===== src/rtl/cat_rec_pkg.sv =====
// Shared constants and types for the cat recognizer APB front-end:
// register map, STATUS bit positions and the FSM state encodings.
package cat_rec_pkg;

   localparam int CTRL_ADDR   = 0;
   localparam int STATUS_ADDR = 1;
   localparam int INFO_ADDR   = 2;
   localparam int MEM_BASE    = 16;

   localparam int CTRL_START  = 0;
   localparam int ST_BUSY     = 0;
   localparam int ST_DONE     = 1;
   localparam int ST_RESULT   = 2;

   typedef enum logic [1:0] {IDLE, SETUP, ACCESS} apb_state_e;
   typedef enum logic       {C_IDLE, C_BUSY}      core_state_e;

   typedef enum logic [2:0] {
      REG_CTRL,
      REG_STATUS,
      REG_INFO,
      REG_RSVD,
      REG_MEM
   } region_e;

endpackage


===== src/rtl/cat_rec_apb_ctrl_if.sv =====
// APB3 completer-side bus bundle for the cat recognizer front-end.
interface cat_rec_apb_ctrl_if #(
   parameter int ADDR_W = 13,
   parameter int DATA_W = 24
);
   logic [ADDR_W-1:0] PADDR;
   logic              PSEL;
   logic              PENABLE;
   logic              PWRITE;
   logic [DATA_W-1:0] PWDATA;
   logic [DATA_W-1:0] PRDATA;
   logic              PREADY;
   logic              PSLVERR;

   modport master (
      output PADDR, PSEL, PENABLE, PWRITE, PWDATA,
      input  PRDATA, PREADY, PSLVERR
   );

   modport slave (
      input  PADDR, PSEL, PENABLE, PWRITE, PWDATA,
      output PRDATA, PREADY, PSLVERR
   );
endinterface


===== src/rtl/cat_rec_apb_decode.sv =====
// Combinational APB address decode: region, interleaved bank/row and the
// error flag for the transfer currently on the bus.
module cat_rec_apb_decode
   import cat_rec_pkg::*;
#(
   parameter int Amba_Addr_Depth = 13,
   parameter int Num_Banks       = 4,
   parameter int Bank_Depth      = 1024,
   parameter int BANK_W          = 2,
   parameter int ROW_W           = 10
) (
   input  logic [Amba_Addr_Depth-1:0] paddr_i,
   input  logic                       pwrite_i,
   input  logic                       start_bit_i,
   input  logic                       busy_i,
   output region_e                    region_o,
   output logic [BANK_W-1:0]          bank_o,
   output logic [ROW_W-1:0]           row_o,
   output logic                       err_o
);

   localparam logic [31:0] MEM_WORDS = 32'(Num_Banks * Bank_Depth);
   localparam int          BANK_SH   = $clog2(Num_Banks);

   logic [31:0] addr_w;
   logic [31:0] off_w;

   // NOTE: every output gets a default before the branches, otherwise an
   // incomplete assignment infers a latch.
   always_comb begin
      addr_w   = 32'(paddr_i);
      off_w    = addr_w - 32'(MEM_BASE);
      bank_o   = BANK_W'(off_w & 32'(Num_Banks - 1));
      row_o    = ROW_W'(off_w >> BANK_SH);
      region_o = REG_RSVD;
      err_o    = 1'b1;

      if (addr_w == 32'(CTRL_ADDR)) begin
         region_o = REG_CTRL;
         err_o    = pwrite_i & start_bit_i & busy_i;
      end else if (addr_w == 32'(STATUS_ADDR)) begin
         region_o = REG_STATUS;
         err_o    = 1'b0;
      end else if (addr_w == 32'(INFO_ADDR)) begin
         region_o = REG_INFO;
         err_o    = pwrite_i;
      end else if (addr_w >= 32'(MEM_BASE)) begin
         // The memory window is write-only and locked while the core runs.
         region_o = REG_MEM;
         err_o    = ~pwrite_i | busy_i | (off_w >= MEM_WORDS);
      end
   end

endmodule


===== src/rtl/cat_rec_apb_ctrl.sv =====
// APB3 front-end for the cat recognizer: control/status registers, banked
// memory write port and the core start/done sequencer.
module cat_rec_apb_ctrl
   import cat_rec_pkg::*;
#(
   parameter int Amba_Word       = 24,
   parameter int Amba_Addr_Depth = 13,
   parameter int Num_Banks       = 4,
   parameter int Bank_Depth      = 1024,
   parameter int Wait_States     = 0
) (
   input  logic                          clk,
   input  logic                          rst,
   cat_rec_apb_ctrl_if.slave             apb,
   output logic [Num_Banks-1:0]          mem_we,
   output logic [$clog2(Bank_Depth)-1:0] mem_addr,
   output logic [Amba_Word-1:0]          mem_wdata,
   output logic                          core_start,
   input  logic                          core_done,
   input  logic                          core_result,
   output logic                          CatRecOut
);

   localparam int BANK_W = (Num_Banks > 1) ? $clog2(Num_Banks) : 1;
   localparam int ROW_W  = $clog2(Bank_Depth);
   localparam logic [31:0] INFO_VAL = {16'd0, 8'(ROW_W), 8'(Num_Banks)};

   apb_state_e               apb_state_q;
   logic [1:0]               wait_q;
   logic                     pready_q;
   core_state_e              core_state_q;
   logic                     core_start_q;
   logic                     done_q;
   logic                     result_q;
   logic [Num_Banks-1:0]     mem_we_q;
   logic [ROW_W-1:0]         mem_addr_q;
   logic [Amba_Word-1:0]     mem_wdata_q;

   region_e                  region;
   logic [BANK_W-1:0]        bank;
   logic [ROW_W-1:0]         row;
   logic                     dec_err;
   logic                     busy;
   logic                     commit;
   logic                     wr_ok;
   logic                     start_cmt;
   logic                     clear_cmt;
   logic                     mem_cmt;
   logic [Amba_Word-1:0]     rdata_d;

   assign busy = (core_state_q == C_BUSY);

   cat_rec_apb_decode #(
      .Amba_Addr_Depth (Amba_Addr_Depth),
      .Num_Banks       (Num_Banks),
      .Bank_Depth      (Bank_Depth),
      .BANK_W          (BANK_W),
      .ROW_W           (ROW_W)
   ) u_decode (
      .paddr_i     (apb.PADDR),
      .pwrite_i    (apb.PWRITE),
      .start_bit_i (apb.PWDATA[CTRL_START]),
      .busy_i      (busy),
      .region_o    (region),
      .bank_o      (bank),
      .row_o       (row),
      .err_o       (dec_err)
   );

   assign commit    = (apb_state_q == ACCESS) & pready_q & apb.PSEL & apb.PENABLE;
   assign wr_ok     = commit & apb.PWRITE & ~dec_err;
   assign start_cmt = wr_ok & (region == REG_CTRL)   & apb.PWDATA[CTRL_START];
   assign clear_cmt = wr_ok & (region == REG_STATUS) & apb.PWDATA[ST_DONE];
   assign mem_cmt   = wr_ok & (region == REG_MEM);

   always_comb begin
      rdata_d = '0;
      case (region)
         REG_STATUS: begin
            rdata_d[ST_BUSY]   = busy;
            rdata_d[ST_DONE]   = done_q;
            rdata_d[ST_RESULT] = result_q;
         end
         REG_INFO: rdata_d = Amba_Word'(INFO_VAL);
         default:  rdata_d = '0;
      endcase
   end

   // Error and read data are only driven during the ready cycle, so both
   // read as zero whenever PREADY is low.
   assign apb.PREADY  = pready_q;
   assign apb.PSLVERR = pready_q & dec_err;
   assign apb.PRDATA  = (pready_q & ~apb.PWRITE & ~dec_err) ? rdata_d : '0;

   // NOTE: sequential state uses non-blocking assignments so every flop
   // samples the pre-edge values and updates together.
   always_ff @(posedge clk or negedge rst) begin
      if (!rst) begin
         apb_state_q <= IDLE;
         wait_q      <= '0;
         pready_q    <= 1'b0;
      end else begin
         case (apb_state_q)
            IDLE: begin
               if (apb.PSEL & ~apb.PENABLE) apb_state_q <= SETUP;
            end
            SETUP: begin
               if (!apb.PSEL) begin
                  apb_state_q <= IDLE;
               end else if (apb.PENABLE) begin
                  apb_state_q <= ACCESS;
                  wait_q      <= '0;
                  pready_q    <= (Wait_States == 0);
               end
            end
            ACCESS: begin
               if (pready_q) begin
                  pready_q    <= 1'b0;
                  apb_state_q <= apb.PSEL ? SETUP : IDLE;
               end else if (!apb.PSEL) begin
                  apb_state_q <= IDLE;
                  wait_q      <= '0;
               end else if (wait_q == 2'(Wait_States - 1)) begin
                  pready_q <= 1'b1;
               end else begin
                  wait_q <= wait_q + 2'd1;
               end
            end
            default: apb_state_q <= IDLE;
         endcase
      end
   end

   always_ff @(posedge clk or negedge rst) begin
      if (!rst) begin
         core_state_q <= C_IDLE;
         core_start_q <= 1'b0;
         done_q       <= 1'b0;
         result_q     <= 1'b0;
      end else begin
         core_start_q <= 1'b0;
         if (clear_cmt) done_q <= 1'b0;
         // A completion in the same cycle as a done-clear overrides the clear.
         case (core_state_q)
            C_IDLE: begin
               if (start_cmt) begin
                  core_state_q <= C_BUSY;
                  core_start_q <= 1'b1;
                  done_q       <= 1'b0;
               end
            end
            C_BUSY: begin
               if (core_done) begin
                  core_state_q <= C_IDLE;
                  done_q       <= 1'b1;
                  result_q     <= core_result;
               end
            end
            default: core_state_q <= C_IDLE;
         endcase
      end
   end

   always_ff @(posedge clk or negedge rst) begin
      if (!rst) begin
         mem_we_q    <= '0;
         mem_addr_q  <= '0;
         mem_wdata_q <= '0;
      end else begin
         mem_we_q    <= mem_cmt ? (Num_Banks'(1) << bank) : '0;
         mem_addr_q  <= mem_cmt ? row : '0;
         mem_wdata_q <= mem_cmt ? apb.PWDATA : '0;
      end
   end

   assign mem_we     = mem_we_q;
   assign mem_addr   = mem_addr_q;
   assign mem_wdata  = mem_wdata_q;
   assign core_start = core_start_q;
   assign CatRecOut  = result_q;

endmodule


===== src/flat_wrapper.sv =====
// flat-port wrapper written by rule: the top's interface ports become plain ports
module cat_rec_apb_ctrl_flat import cat_rec_pkg::*;
#(
   parameter int Amba_Word       = 24,
   parameter int Amba_Addr_Depth = 13,
   parameter int Num_Banks       = 4,
   parameter int Bank_Depth      = 1024,
   parameter int Wait_States     = 0
)
  (clk, rst, mem_we, mem_addr, mem_wdata, core_start, core_done, core_result, CatRecOut, apb_PADDR, apb_PSEL, apb_PENABLE, apb_PWRITE, apb_PWDATA, apb_PRDATA, apb_PREADY, apb_PSLVERR);
  cat_rec_apb_ctrl_if #(.ADDR_W((13)), .DATA_W((24))) apb_i ();
  input  logic clk;
  input  logic rst;
  output logic [Num_Banks-1:0] mem_we;
  output logic [$clog2(Bank_Depth)-1:0] mem_addr;
  output logic [Amba_Word-1:0] mem_wdata;
  output logic core_start;
  input  logic core_done;
  input  logic core_result;
  output logic CatRecOut;
  input wire logic [$bits(apb_i.PADDR)-1:0] apb_PADDR;
  input wire logic [$bits(apb_i.PSEL)-1:0] apb_PSEL;
  input wire logic [$bits(apb_i.PENABLE)-1:0] apb_PENABLE;
  input wire logic [$bits(apb_i.PWRITE)-1:0] apb_PWRITE;
  input wire logic [$bits(apb_i.PWDATA)-1:0] apb_PWDATA;
  output wire logic [$bits(apb_i.PRDATA)-1:0] apb_PRDATA;
  output wire logic [$bits(apb_i.PREADY)-1:0] apb_PREADY;
  output wire logic [$bits(apb_i.PSLVERR)-1:0] apb_PSLVERR;
  assign apb_i.PADDR = apb_PADDR;
  assign apb_i.PSEL = apb_PSEL;
  assign apb_i.PENABLE = apb_PENABLE;
  assign apb_i.PWRITE = apb_PWRITE;
  assign apb_i.PWDATA = apb_PWDATA;
  assign apb_PRDATA = apb_i.PRDATA;
  assign apb_PREADY = apb_i.PREADY;
  assign apb_PSLVERR = apb_i.PSLVERR;
  cat_rec_apb_ctrl #(.Amba_Word(Amba_Word), .Amba_Addr_Depth(Amba_Addr_Depth), .Num_Banks(Num_Banks), .Bank_Depth(Bank_Depth), .Wait_States(Wait_States)) u_core (.clk(clk), .rst(rst), .apb(apb_i), .mem_we(mem_we), .mem_addr(mem_addr), .mem_wdata(mem_wdata), .core_start(core_start), .core_done(core_done), .core_result(core_result), .CatRecOut(CatRecOut));
endmodule

===== config.mk =====
export PLATFORM = ihp-sg13g2
export DESIGN_NAME = cat_rec_apb_ctrl_flat
export DESIGN_NICKNAME = d
export VERILOG_FILES = /design/src/rtl/cat_rec_pkg.sv /design/src/rtl/cat_rec_apb_ctrl_if.sv /design/src/rtl/cat_rec_apb_decode.sv /design/src/rtl/cat_rec_apb_ctrl.sv /design/src/flat_wrapper.sv
export SDC_FILE = /design/constraint.sdc
export NUM_CORES = 1
export LEC_CHECK = 0
export BUFFER_PORTS_ARGS = -buffer_cell sg13g2_buf_4
export CORE_UTILIZATION = 40
export CTS_CLUSTER_DIAMETER = 200
export DETAILED_ROUTE_END_ITERATION = 10
export PLACE_DENSITY = 0.73
export SLEW_MARGIN = 25
export SYNTH_ARGS = -nofsm -noshare
export SYNTH_HDL_FRONTEND = slang
export SYNTH_SLANG_ARGS = --single-unit

===== constraint.sdc =====
create_clock -name clk -period 0.95 [get_ports clk]
set_input_delay 0 -clock clk [delete_from_list [all_inputs] [get_ports clk]]
set_output_delay 0 -clock clk [all_outputs]
set_load 0.01 [all_outputs]

Word level (Yosys, flattened, before mapping)

Index checks and enable logic that the tools add are counted.
Widths: inputs -> output; s select.

Add/sub/neg operators: 2
Order comparisons: 2
Shifts and indexed selects: 1
Equal/unequal tests: 15
Reductions and logical operators: 8
Mux-type cells: 41
Bitwise operators: 22

Operators by type and width:

| kind                  | number |
|---|---|
| $ge 32x13->1 const B  | 1 |
| $mux 24               | 1 |
| $mux 2                | 10 |
| $and 1x1->1           | 16 |
| $mux 1                | 16 |
| $sub 13x5->14 const B | 1 |
| $eq 13x1->1 const B   | 1 |
| $eq 13x2->1 const B   | 1 |
| $ge 13x5->1 const B   | 1 |
| $logic_not 13->1      | 1 |
| $mux 12               | 1 |
| $mux 3                | 4 |
| $mux 10               | 1 |
| $mux 9                | 1 |
| $ne 2x2->1 const B    | 3 |
| $ne 3x3->1 const B    | 2 |
| $pmux 1 s2            | 3 |
| $pmux 2 s3            | 1 |
| $pmux 3 s2            | 1 |
| $reduce_and 3->1      | 2 |
| $reduce_and 5->1      | 1 |
| $eq 2x2->1 const B    | 2 |
| $mux 4                | 1 |
| $not 1->1             | 4 |
| 14 further kinds      | 15 |

Output and inout bits: 66
Input port bits: 44
Register bits: 47
Logic and storage cells: 101

Depth between registers and ports, before layout

Gate-level depths: netlist (run 1).

Depth after elaboration: 14
Gate-level depth with buffers: 7
Mapped depth without buffers: 4

Cells and area by module

From an unflattened synthesis (run 1), not the netlist that was laid out.

Cells, all modules: 195
Area, all modules: 3761.2 um^2

Modules (own cells, without submodules):

| module             | instances | area each (um^2) | seq. area each (um^2) | cells each |
|---|---|---|---|---|
| cat_rec_apb_ctrl   | 1         | 3362.0           | 2302.5                | 159 |
| cat_rec_apb_decode | 1         | 399.2            | 0.0                   | 36 |

Worst setup path after synthesis (run 1)

OpenSTA, ideal clock, no wires.

Kind: register to register
Start: reg u_core.pready_q, in the netlist u_core.apb.PREADY
End: reg u_core.mem_addr_q[0], in the netlist u_core.mem_addr[0]
Data required time: 834 ps
Setup time: 116 ps
Slack: -105 ps
Data arrival time: 939 ps
Path buffers: 3
Stages on the path, launching flop included: 8
Period minus slack after synthesis: 1055 ps
Cell sequence: dfrbpq_1 -> buf_8 -> and3_1 -> nand4_1 -> nor3_2 -> buf_4 -> buf_8 -> and2_1

Cells in the longest elaborated chain, start to end: 7

RTL lines:

| item                      | RTL line                | text |
|---|---|---|
| from (decl)               | cat_rec_apb_ctrl.sv:30  | `logic pready_q;` |
| from (signal assigned)    | cat_rec_apb_ctrl.sv:113 | `pready_q <= (Wait_States == 0);` |
| $and 1x1->1 (3 in series) | cat_rec_apb_ctrl.sv:70  | `assign commit = (apb_state_q == ACCESS) & pready_q & apb.PSEL & apb.PENABLE;` |
| $and 1x1->1 (2 in series) | cat_rec_apb_ctrl.sv:71  | `assign wr_ok = commit & apb.PWRITE & ~dec_err;` |
| $and 1x1->1               | cat_rec_apb_ctrl.sv:74  | `assign mem_cmt = wr_ok & (region == REG_MEM);` |
| $mux 10                   | cat_rec_apb_ctrl.sv:171 | `mem_addr_q <= mem_cmt ? row : '0;` |
| to (signal assigned)      | cat_rec_apb_ctrl.sv:171 |  |
| to (decl)                 | cat_rec_apb_ctrl.sv:36  | `logic [ROW_W-1:0] mem_addr_q;` |

No other way between the ends.
A chain may end at the register's enable or synchronous reset.

Worst setup path in the final report (run 1)

Start: reg u_core.pready_q, in the netlist u_core.apb.PREADY
End: reg u_core.mem_we_q[3], in the netlist u_core.mem_we[3]

Cells in the longest elaborated chain, start to end: 7

RTL lines:

| item                      | RTL line                | text |
|---|---|---|
| $and 1x1->1 (3 in series) | cat_rec_apb_ctrl.sv:70  |  |
| $and 1x1->1 (2 in series) | cat_rec_apb_ctrl.sv:71  |  |
| $and 1x1->1               | cat_rec_apb_ctrl.sv:74  |  |
| $mux 4                    | cat_rec_apb_ctrl.sv:170 | `mem_we_q <= mem_cmt ? (Num_Banks'(1) << bank) : '0;` |
| to (signal assigned)      | cat_rec_apb_ctrl.sv:170 |  |
| to (decl)                 | cat_rec_apb_ctrl.sv:35  | `logic [Num_Banks-1:0] mem_we_q;` |

No other way between the ends.

==> metrics.md, run 1 <==
| Metric | Value |
|---|---|
| Status | complete, but fails checks |
| Failing checks | setup timing |
| Syn Inst Count | 194 |
| Setup TNS | -1920 ps |
| Final Max Slew Viols | 0 |
| Clock tree buffer depth | 2 |
| Flop2flop setup slack | -90 ps |
| VDD IR max | 5.58 mV |
| Internal | 3.37 mW |
| Period Utilization, post-route | 110% |
| Placed cells | 310 |
| Clock Sinks | 47 |
| TritonRoute pass-1 iters | 4 |
| First-pass GRT wire length | 13100 µm |
| H-tree depth | 3 |
| Gr usage total | under 10% |
| GR Metal3 Demand/Resource | 10.3% |
| GRT Residual Overflow | 0 |
| Metal4 global-route usage | 0.136% |
| Remaining DRCs | 0 |
| Mapped cell area | 3750 µm² |
| Hold Slack | 24.7 ps |
| Die Wd | 132 µm |
| Dpl ws | -101 ps |
| Num ports | 110 |
| Max incr delay on CP | 190 ps |
| Die ar. | 17400 µm² |
| Startpoint Class | flip-flop |
| Top achievable clock speed | around 0.96 GHz |
| Yosys warning total | 1 |
| Most frequent cells in the layout | buf_4, dfrbpq_1, and2_1 |
| Share of post-route cells with drive strength above 1 | approximately 34% |
| Number of global-route vias before repair | 1849 |
| Total CTS buffers | 9 |
| Post-route minimum period | 1040 ps |
| Worst Hold Class | in -> reg |
| Power Total | 3.98 mW |
| Sequential share of the synthesized area | 61.5% |
| Storage element area | 2300 µm² |
| Distinct cells, synth | 30 |
| Total power per unit cell area | approximately 640 nW/µm² |
| Hpwl dp | 6650 µm |
| Area of the multi-input gates | 1210 µm² |
| Fin cells | around 370 |
| Crit path arrival time | 1160 ps |
| Post-route ant nets | 0 |
| Pin count of the biggest net entering global routing | 9 |
| LEAKAGE | 244 nW |
| CTS tree | done |
| Clock root buffer | buf_4 |
| Most common cell on crit path | and3_1 |
| Layout net count | 406 |
| PortBufs | 90 |
| Routability cong. | 0.560 |
| Routed WL | 9030 µm |
| Well Taps | 0 |
| Seq pwr share | approximately two thirds |
| Die Y-Extent | around 130 µm |
| RSZ-0062 raised after global routing | true |
| Clock insertion delay at the later pin of the skew report | 230 ps |
| Most common cell after layout, fill and taps aside | buf_4 |
| Finished Cell Area | 6230 µm² |
| Final design utilization | 68.3% |
| Rel. slew slack | between 90% and 100% |
| Combinational share of power | 10.4% |
| Post-place instance area | 5230 µm² |
| Crit Path Max Fanout | 8 |
| Worst Skew | 6.93 ps |
| Initial antenna violation count | 0 |
| Detailed Route Iter0 Violations | 107 |
| Diode count | 0 |
| Worst Path Required | 1060 ps |
| Synth-to-layout area growth | 66.2% |
| Avg WL per Cell | between 20 and 25 µm |
| Metal2 Use GR | 18.7% |
| Busiest layer in global routing | Metal2 |
| Clk pwr share | 21.6% |
| Hold Vio Cnt, Final | 0 |
| CP Capture Type | flip-flop |
| Worst path slowest cell | dfrbpq_2 |
| Vias | 1774 |
| Fillers | 406 |
| Crit Path Category | reg -> reg |
| Worst-Margin Slew | between 200 and 250 ps |
| Max-Cap Viols | 0 |
| Worst Setup Slack, final | -94.3 ps |
| Initial Util | 41.1% |
| CTS clk-pin slew, worst paths | 50 ps |
| Worst-path cell chain | and3_1, nand4_1, nor3_2, buf_8, buf_1, and3_1 |
| Area of the core | 9120 µm² |
| Synth Register Bits | 47 |
| FP Rows | 25 |
| Mean Syn Cell Area | 19.3 µm² |
| Endpoints failing setup | 36 |
| Max-fanout violation count | 0 |
| Drt via density | a little under 5 |
| Switching power | 610 µW |
| Net Sw Frac | ~15% |
==> layout make-up <==
class / instances / area share (%)
Timing Repair Buffer: 164 / 37.8
Sequential cell: 47 / 37.0
Multi-Input combinational cell: 113 / 19.5
Clock buffer: 15 / 2.80
Tie cell: 19 / 2.21
Inverter: 8 / 0.699
Clock inverter: 1 / 0.0874
==> per-layer routing <==
| layer | wire (µm) | up-vias |
|---|---|---|
| Metal5 | 8 | - |
| Metal2 | 5140 | 751 |
| Metal4 | 144 | 2 |
| Metal3 | 3740 | 33 |
| Metal1 | - | 988 |
==> registers in the layout, summed over array words and instances (netlist names) <==
register / count
u_core.wait_q: 2
u_core.mem_addr: 10
u_core.apb_state_q: 2
u_core.mem_we: 4
u_core.core_start: 1
u_core.apb.PREADY: 1
u_core.done_q: 1
u_core.busy: 1
u_core.mem_wdata: 24
u_core.CatRecOut: 1
==> logic make-up (layout without fill, tap and decap cells) <==
group	after synthesis	after routing	synth area share [%]
AOI/OAI and AO/OA	18	18	4.89
muxes	2	2	0.969
and+or+nand+nor	88	88	23.0
buffers and inverters	33	188	7.55
other	1	19	0.194
DFF	47	47	61.5
xor gates and xnor gates	5	5	1.94
==> timing repair <==
action / in CTS / in global routing
hold buffers: 34 / 0
endpoints found under the setup margin: 41 / 49
hold endpoints to repair: 36 / 0
resized for setup: 9 / 16
pin swaps: 9 / 11
setup buffers: 1 / 6
==> Yosys cell counts (all sizes together) <==
cell type | number | area, µm²
dfrbpq | 47 | 2300
nand2b | 5 | 45.4
a21oi | 4 | 36.3
nand4 | 2 | 21.8
buf | 25 | 240
a21o | 3 | 38.1
or4 | 2 | 29.0
xor2 | 2 | 29.0
and3 | 6 | 76.2
o21ai | 8 | 72.6
nor3 | 7 | 70.8
a221oi | 1 | 14.5
nand3 | 1 | 9.07
nor2 | 4 | 29.0
nand2 | 5 | 36.3
mux2 | 2 | 36.3
nor4 | 6 | 87.1
xnor2 | 3 | 43.5
nand3b | 1 | 12.7
or2 | 3 | 27.2
tielo | 1 | 7.26
and2 | 37 | 336
inv | 8 | 43.5
nor2b | 9 | 81.6
a22oi | 2 | 21.7
==> power by group through the flow <==
stage | combinational (mW) | clock, mW | sequential, mW
6_report | 0.413 | 0.858 | 2.71
5_1_grt | 0.448 | 0.954 | 2.71
4_1_cts | 0.390 | 0.876 | 2.71
3_5_place_dp | 0.297 | 0 | 2.75
3_3_place_gp | 0.293 | 0 | 2.74
2_1_floorplan | 0.124 | 0 | 2.75
==> worst paths after layout <==
kind,start,endpoint,cells after the start
max reg2reg,u_core.apb.PREADY,u_core.mem_we[3],6
min in group asynchronous,rst,u_core.mem_wdata[8],2
min reg2reg,u_core.done_q,u_core.done_q,2
min,apb_PADDR[4],u_core.mem_addr[2],3
max,u_core.apb.PREADY,u_core.mem_we[3],6
max in group asynchronous,rst,u_core.wait_q[0],2
==> worst max-delay path, delay by kind of cell, from the launching register on <==
family	cells	cell delay, ps
flip-flops	1	190
AND/OR/NAND/NOR	4	520
buffers and inverters	2	230
Note: power is estimated with default switching activity, not from simulation.
==> run 2, diff against run 1 <==
--- a/config.mk
+++ b/config.mk
@@ -6,10 +6,12 @@
 export NUM_CORES = 1
 export LEC_CHECK = 0
 export BUFFER_PORTS_ARGS = -buffer_cell sg13g2_buf_4
-export CORE_UTILIZATION = 40
+export CORE_MARGIN = 20
+export CORE_UTILIZATION = 43
 export CTS_CLUSTER_DIAMETER = 200
 export DETAILED_ROUTE_END_ITERATION = 10
-export PLACE_DENSITY = 0.73
+export PLACE_DENSITY = 0.78
+export SETUP_SLACK_MARGIN = 0.1
 export SLEW_MARGIN = 25
 export SYNTH_ARGS = -nofsm -noshare
 export SYNTH_HDL_FRONTEND = slang
==> metrics.md, run 2 (same netlist as run 1, synthesis figures left out) <==
| Metric | Value |
|---|---|
| Initial antenna violation count | 0 |
| Total power per unit cell area | 642 nW/µm² |
| Status | complete, but fails checks |
| Crit Path Category | reg -> reg |
| Clock tree buffer depth | 2 |
| Gr usage total | under 10% |
| Top achievable clock speed | 0.965 GHz |
| Hold Slack | 9.96 ps |
| Placed cells | 308 |
| Clock root buffer | buf_4 |
| First-pass GRT wire length | 13900 µm |
| RSZ-0062 raised after global routing | true |
| Post-place instance area | 5210 µm² |
| Worst path slowest cell | dfrbpq_1 |
| Num ports | 110 |
| LEAKAGE | 181 nW |
| Die Wd | 133 µm |
| Synth-to-layout area growth | 66.1% |
| Remaining DRCs | 0 |
| Most frequent cells in the layout | buf_4, dfrbpq_1, and2_1, dlygate4sd3_1, buf_1 |
| Layout net count | 409 |
| Post-route ant nets | 0 |
| CTS tree | done |
| Pin count of the biggest net entering global routing | 9 |
| CTS clk-pin slew, worst paths | 50 ps |
| Detailed Route Iter0 Violations | 64 |
| CP top delay family | simple AND/OR/NAND/NOR gates |
| Total CTS buffers | 9 |
| Routability cong. | around 0.6 |
| Fin cells | 370 |
| Hpwl dp | 7050 µm |
| Most common cell after layout, fill and taps aside | buf_4 |
| Worst Hold Class | in -> reg |
| Clock Sinks | 47 |
| Finished Cell Area | 6220 µm² |
| Drt via density | 4.84 |
| Worst Setup Slack, final | -86.2 ps |
| Failing checks | setup timing |
| Worst Path Required | 1060 ps |
| Well Taps | 0 |
| Area of the core | 8100 µm² |
| Hold Vio Cnt, Final | 0 |
| Max incr delay on CP | 190 ps |
| Worst-Margin Slew | 248 ps |
| Largest register FFs | 24 |
| Crit Path Max Fanout | 7 |
| CP Capture Type | flip-flop |
| Most common cell on crit path | buf_8 |
| Period Utilization, post-route | 109% |
| TritonRoute pass-1 iters | 4 |
| Worst-path cell chain | nor2b_2, nand4_1, nor3_2, buf_2, buf_8, buf_8, and2_1 |
| Routed WL | 9410 µm |
| Vias | 1791 |
| VDD IR max | about 6.6 mV |
| Clock insertion delay at the later pin of the skew report | 230 ps |
| Max-Cap Viols | 0 |
| Final Max Slew Viols | 0 |
| FP Rows | 23 |
| Number of global-route vias before repair | roughly 1900 |
| Startpoint Class | flip-flop |
| Avg WL per Cell | roughly 25 µm |
| Initial Util | between 40% and 50% |
| Endpoints failing setup | 44 |
| Post-route minimum period | just over 1000 ps |
| WP buf/inv | 3 |
| Max-fanout violation count | 0 |
| Final design utilization | 76.9% |
| Die ar. | 17800 µm² |
| Share of post-route cells with drive strength above 1 | 35.9% |
| GRT Residual Overflow | 0 |
| PortBufs | 90 |
| Setup TNS | -2370 ps |
| Worst Skew | between 3 and 4 ps |
| H-tree depth | 3 |
| Die Y-Extent | approximately 130 µm |
| Crit path arrival time | 1150 ps |
| Rel. slew slack | 90.1% |
| Diode count | 0 |
[run 2: cell count changes in the layout (fill, tap and decap cells not counted), sizes merged]
cell,before,now
dlygate4sd3,34,37
[run 2: layout make-up]
type                    instances  area [µm²]
fillers                       323        1870
flip-flops and latches         47        2300
inverters                       8        43.5
clock inverters                 1        5.44
clock buffers                  15         174
tie cells                      19         138
repair buffers                167        2340
multi-input cells             113        1220
[run 2: final timing paths]
check / slack, ps / startpoint / endpoint / depth (start not counted)
setup / recovery: -90 / u_core.apb_state_q[1] / u_core.mem_wdata[3] / 7
hold / removal: 10 / apb_PADDR[1] / u_core.mem_we[0] / 3
setup reg to reg: -90 / u_core.apb_state_q[1] / u_core.mem_wdata[3] / 7
hold reg to reg: 310 / u_core.done_q / u_core.done_q / 2
max in group asynchronous: 210 / rst / u_core.mem_wdata[18] / 4
min in group asynchronous: 340 / rst / u_core.mem_wdata[11] / 2
[run 2: tightest hold or removal path, cell delays in order]
cell and delay [ps]:
buf_4 80, nor2_1 50, and2_1 70
[run 2: layer usage]
layer   wire (µm)  GRT usage [%]  up-vias  share of wire [%]
Metal4        127              0        0                1.3
Metal2       5270           19.7      772                 56
Metal1          -              -      994                  -
Metal3       4010           10.8       25                 43
Metal5          0              0        -                  0
[run 2: where the power goes]
| group | internal (mW) | switching [mW] | total, mW |
|---|---|---|---|
| Clock | 0.422 | 0.427 | 0.849 |
| Combinational | 0.266 | 0.170 | 0.436 |
| Sequential | 2.70 | 0.0106 | 2.71 |
| Total | 3.39 | 0.608 | 4.00 |
[run 2: through the flow]
stage	total power [mW]	worst slack, ps
final	4.00	-86.2
after detailed placement	3.04	-60.8
after floorplan	2.87	-56.2
after CTS	3.99	-63.6
after global placement	3.03	-41.4
after global routing	4.12	-171
[run 2: timing repair]
item,4_1_cts,5_1_grt
pin swaps,7,12
resized for setup,14,15
hold buffers,36,1
setup buffers,6,3
cloned,0,0
endpoints found under the setup margin,50,51
endpoints found under the hold margin,39,1
==> run 3, diff against run 2 <==
--- a/config.mk
+++ b/config.mk
@@ -11,6 +11,7 @@
 export CTS_CLUSTER_DIAMETER = 200
 export DETAILED_ROUTE_END_ITERATION = 10
 export PLACE_DENSITY = 0.78
+export RECOVER_POWER = 25
 export SETUP_SLACK_MARGIN = 0.1
 export SLEW_MARGIN = 25
 export SYNTH_ARGS = -nofsm -noshare
==> metrics.md, run 3 (same netlist as run 1, synthesis figures left out) <==
| Metric | Value |
|---|---|
| Status | complete, but fails checks |
| Failing checks | setup timing |
| Initial antenna violation count | 0 |
| Flop2flop setup slack | -90 ps |
| Worst Hold Class | in -> reg |
| Top achievable clock speed | 0.966 GHz |
| FP Rows | 23 |
| H-tree depth | 3 |
| Clock tree buffer depth | 2 |
| LEAKAGE | approximately 180 nW |
| Die Y-Extent | 133 µm |
| Max-Cap Viols | 0 |
| Storage element area | around 2300 µm² |
| Hold Vio Cnt, Final | 0 |
| Crit Path Category | reg -> reg |
| CP Capture Type | flip-flop |
| Layout net count | around 400 |
| Fillers | 331 |
| PortBufs | 90 |
| Vias | 1799 |
| Number of global-route vias before repair | between 1500 and 2000 |
| Most frequent cells in the layout | buf_4, dfrbpq_1, and2_1, buf_1, dlygate4sd3_1 |
| Routability cong. | 0.586 |
| Fin cells | 370 |
| VDD IR max | 6.77 mV |
| Final Max Slew Viols | 0 |
| Synth-to-layout area growth | 64.3% |
| Worst Setup Slack, final | -85.3 ps |
| Num ports | 110 |
| GRT Residual Overflow | 0 |
| Avg WL per Cell | 25.4 µm |
| Largest register FFs | 24 |
| CTS clk-pin slew, worst paths | 50 ps |
| Clock root buffer | buf_4 |
| Startpoint Class | flip-flop |
| Finished Cell Area | 6160 µm² |
| Area of the core | 8100 µm² |
| Worst Skew | 3.38 ps |
| Share of post-route cells with drive strength above 1 | 30.5% |
| Well Taps | 0 |
| Post-place instance area | roughly 5200 µm² |
| Initial Util | 46.3% |
| Hpwl dp | 7050 µm |
| Gr usage total | between 7 and 8% |
| Pin count of the biggest net entering global routing | 9 |
| Clock Sinks | 47 |
| Hold Slack | around 12 ps |
| Post-route minimum period | between 1000 and 1500 ps |
| Detailed Route Iter0 Violations | 73 |
| TritonRoute pass-1 iters | 4 |
| Post-route ant nets | 0 |
| Crit path arrival time | 1150 ps |
| Clock insertion delay at the later pin of the skew report | 230 ps |
| Die Wd | 133 µm |
| RSZ-0062 raised after global routing | true |
| Period Utilization, post-route | 109% |
| Worst Path Required | 1060 ps |
| Die ar. | 17800 µm² |
| Most common cell after layout, fill and taps aside | buf_4 |
| Area of the multi-input gates | roughly 1200 µm² |
| Drt via density | 4.86 |
| Dpl ws | -60.8 ps |
| Max-fanout violation count | 0 |
| Remaining DRCs | 0 |
| Worst-Margin Slew | 245 ps |
| Crit Path Max Fanout | 7 |
| First-pass GRT wire length | roughly 14000 µm |
| Rel. slew slack | 90.2% |
| Diode count | 0 |
| Total CTS buffers | 9 |
| Endpoints failing setup | 43 |
| Placed cells | 308 |
| CTS tree | done |
| Total power per unit cell area | 648 nW/µm² |
| Routed WL | 9390 µm |
## run 3: path summary, 6_finish.rpt
check                                  endpoint  cells past startpoint             startpoint
setup reg to reg            u_core.mem_wdata[3]                      7  u_core.apb_state_q[1]
hold / removal                 u_core.mem_we[0]                      3           apb_PADDR[1]
max in group asynchronous  u_core.mem_wdata[18]                      4                    rst
hold reg to reg                   u_core.done_q                      2          u_core.done_q
min in group asynchronous  u_core.mem_wdata[11]                      2                    rst
setup / recovery            u_core.mem_wdata[3]                      7  u_core.apb_state_q[1]
## run 3: cell type report
| cell class | instances | share of cell area, % |
|---|---|---|
| clock buffers | 15 | 2.83 |
| clock inverters | 1 | 0.0884 |
| inverters | 8 | 0.707 |
| multi-input cells | 113 | 19.8 |
| flip-flops and latches | 47 | 37.4 |
| tie cells | 19 | 2.24 |
| repair buffers | 167 | 36.9 |
## run 3: through the flow
stage | power [mW] | utilization (%) | TNS [ps]
floorplan | 2.87 | - | -1330
global placement | 3.03 | 64.3 | -358
detailed placement | 3.04 | 64.3 | -1310
CTS | 3.99 | 75.3 | -1710
global route | 4.12 | 76.0 | -6050
finish | 3.99 | 76.0 | -2350
## run 3: critical path, cell delays in order (launching register included)
cell,delay (ps)
dfrbpq_1,190
nor2b_2,110
nand4_1,140
nor3_2,140
buf_2,110
buf_8,80
buf_8,70
and2_1,80
## run 3: timing repair
action,4_1_cts,5_1_grt
gates resized for setup,14,15
hold buffers,36,1
pin swaps,7,12
setup endpoints to repair,50,51
hold endpoints to repair,39,1
setup buffers,6,3
## run 3: power breakdown
part / switching, mW / internal, mW
Sequential: 0.0106 / 2.70
Combinational: 0.170 / 0.263
Clock: 0.425 / 0.422
## run 3: per-layer routing
metal	wire (µm)	share of wire (%)	track usage (%)
Metal2	5240	56	19.7
Metal4	153	1.6	0
Metal5	0	0	0
Metal3	4000	43	10.8
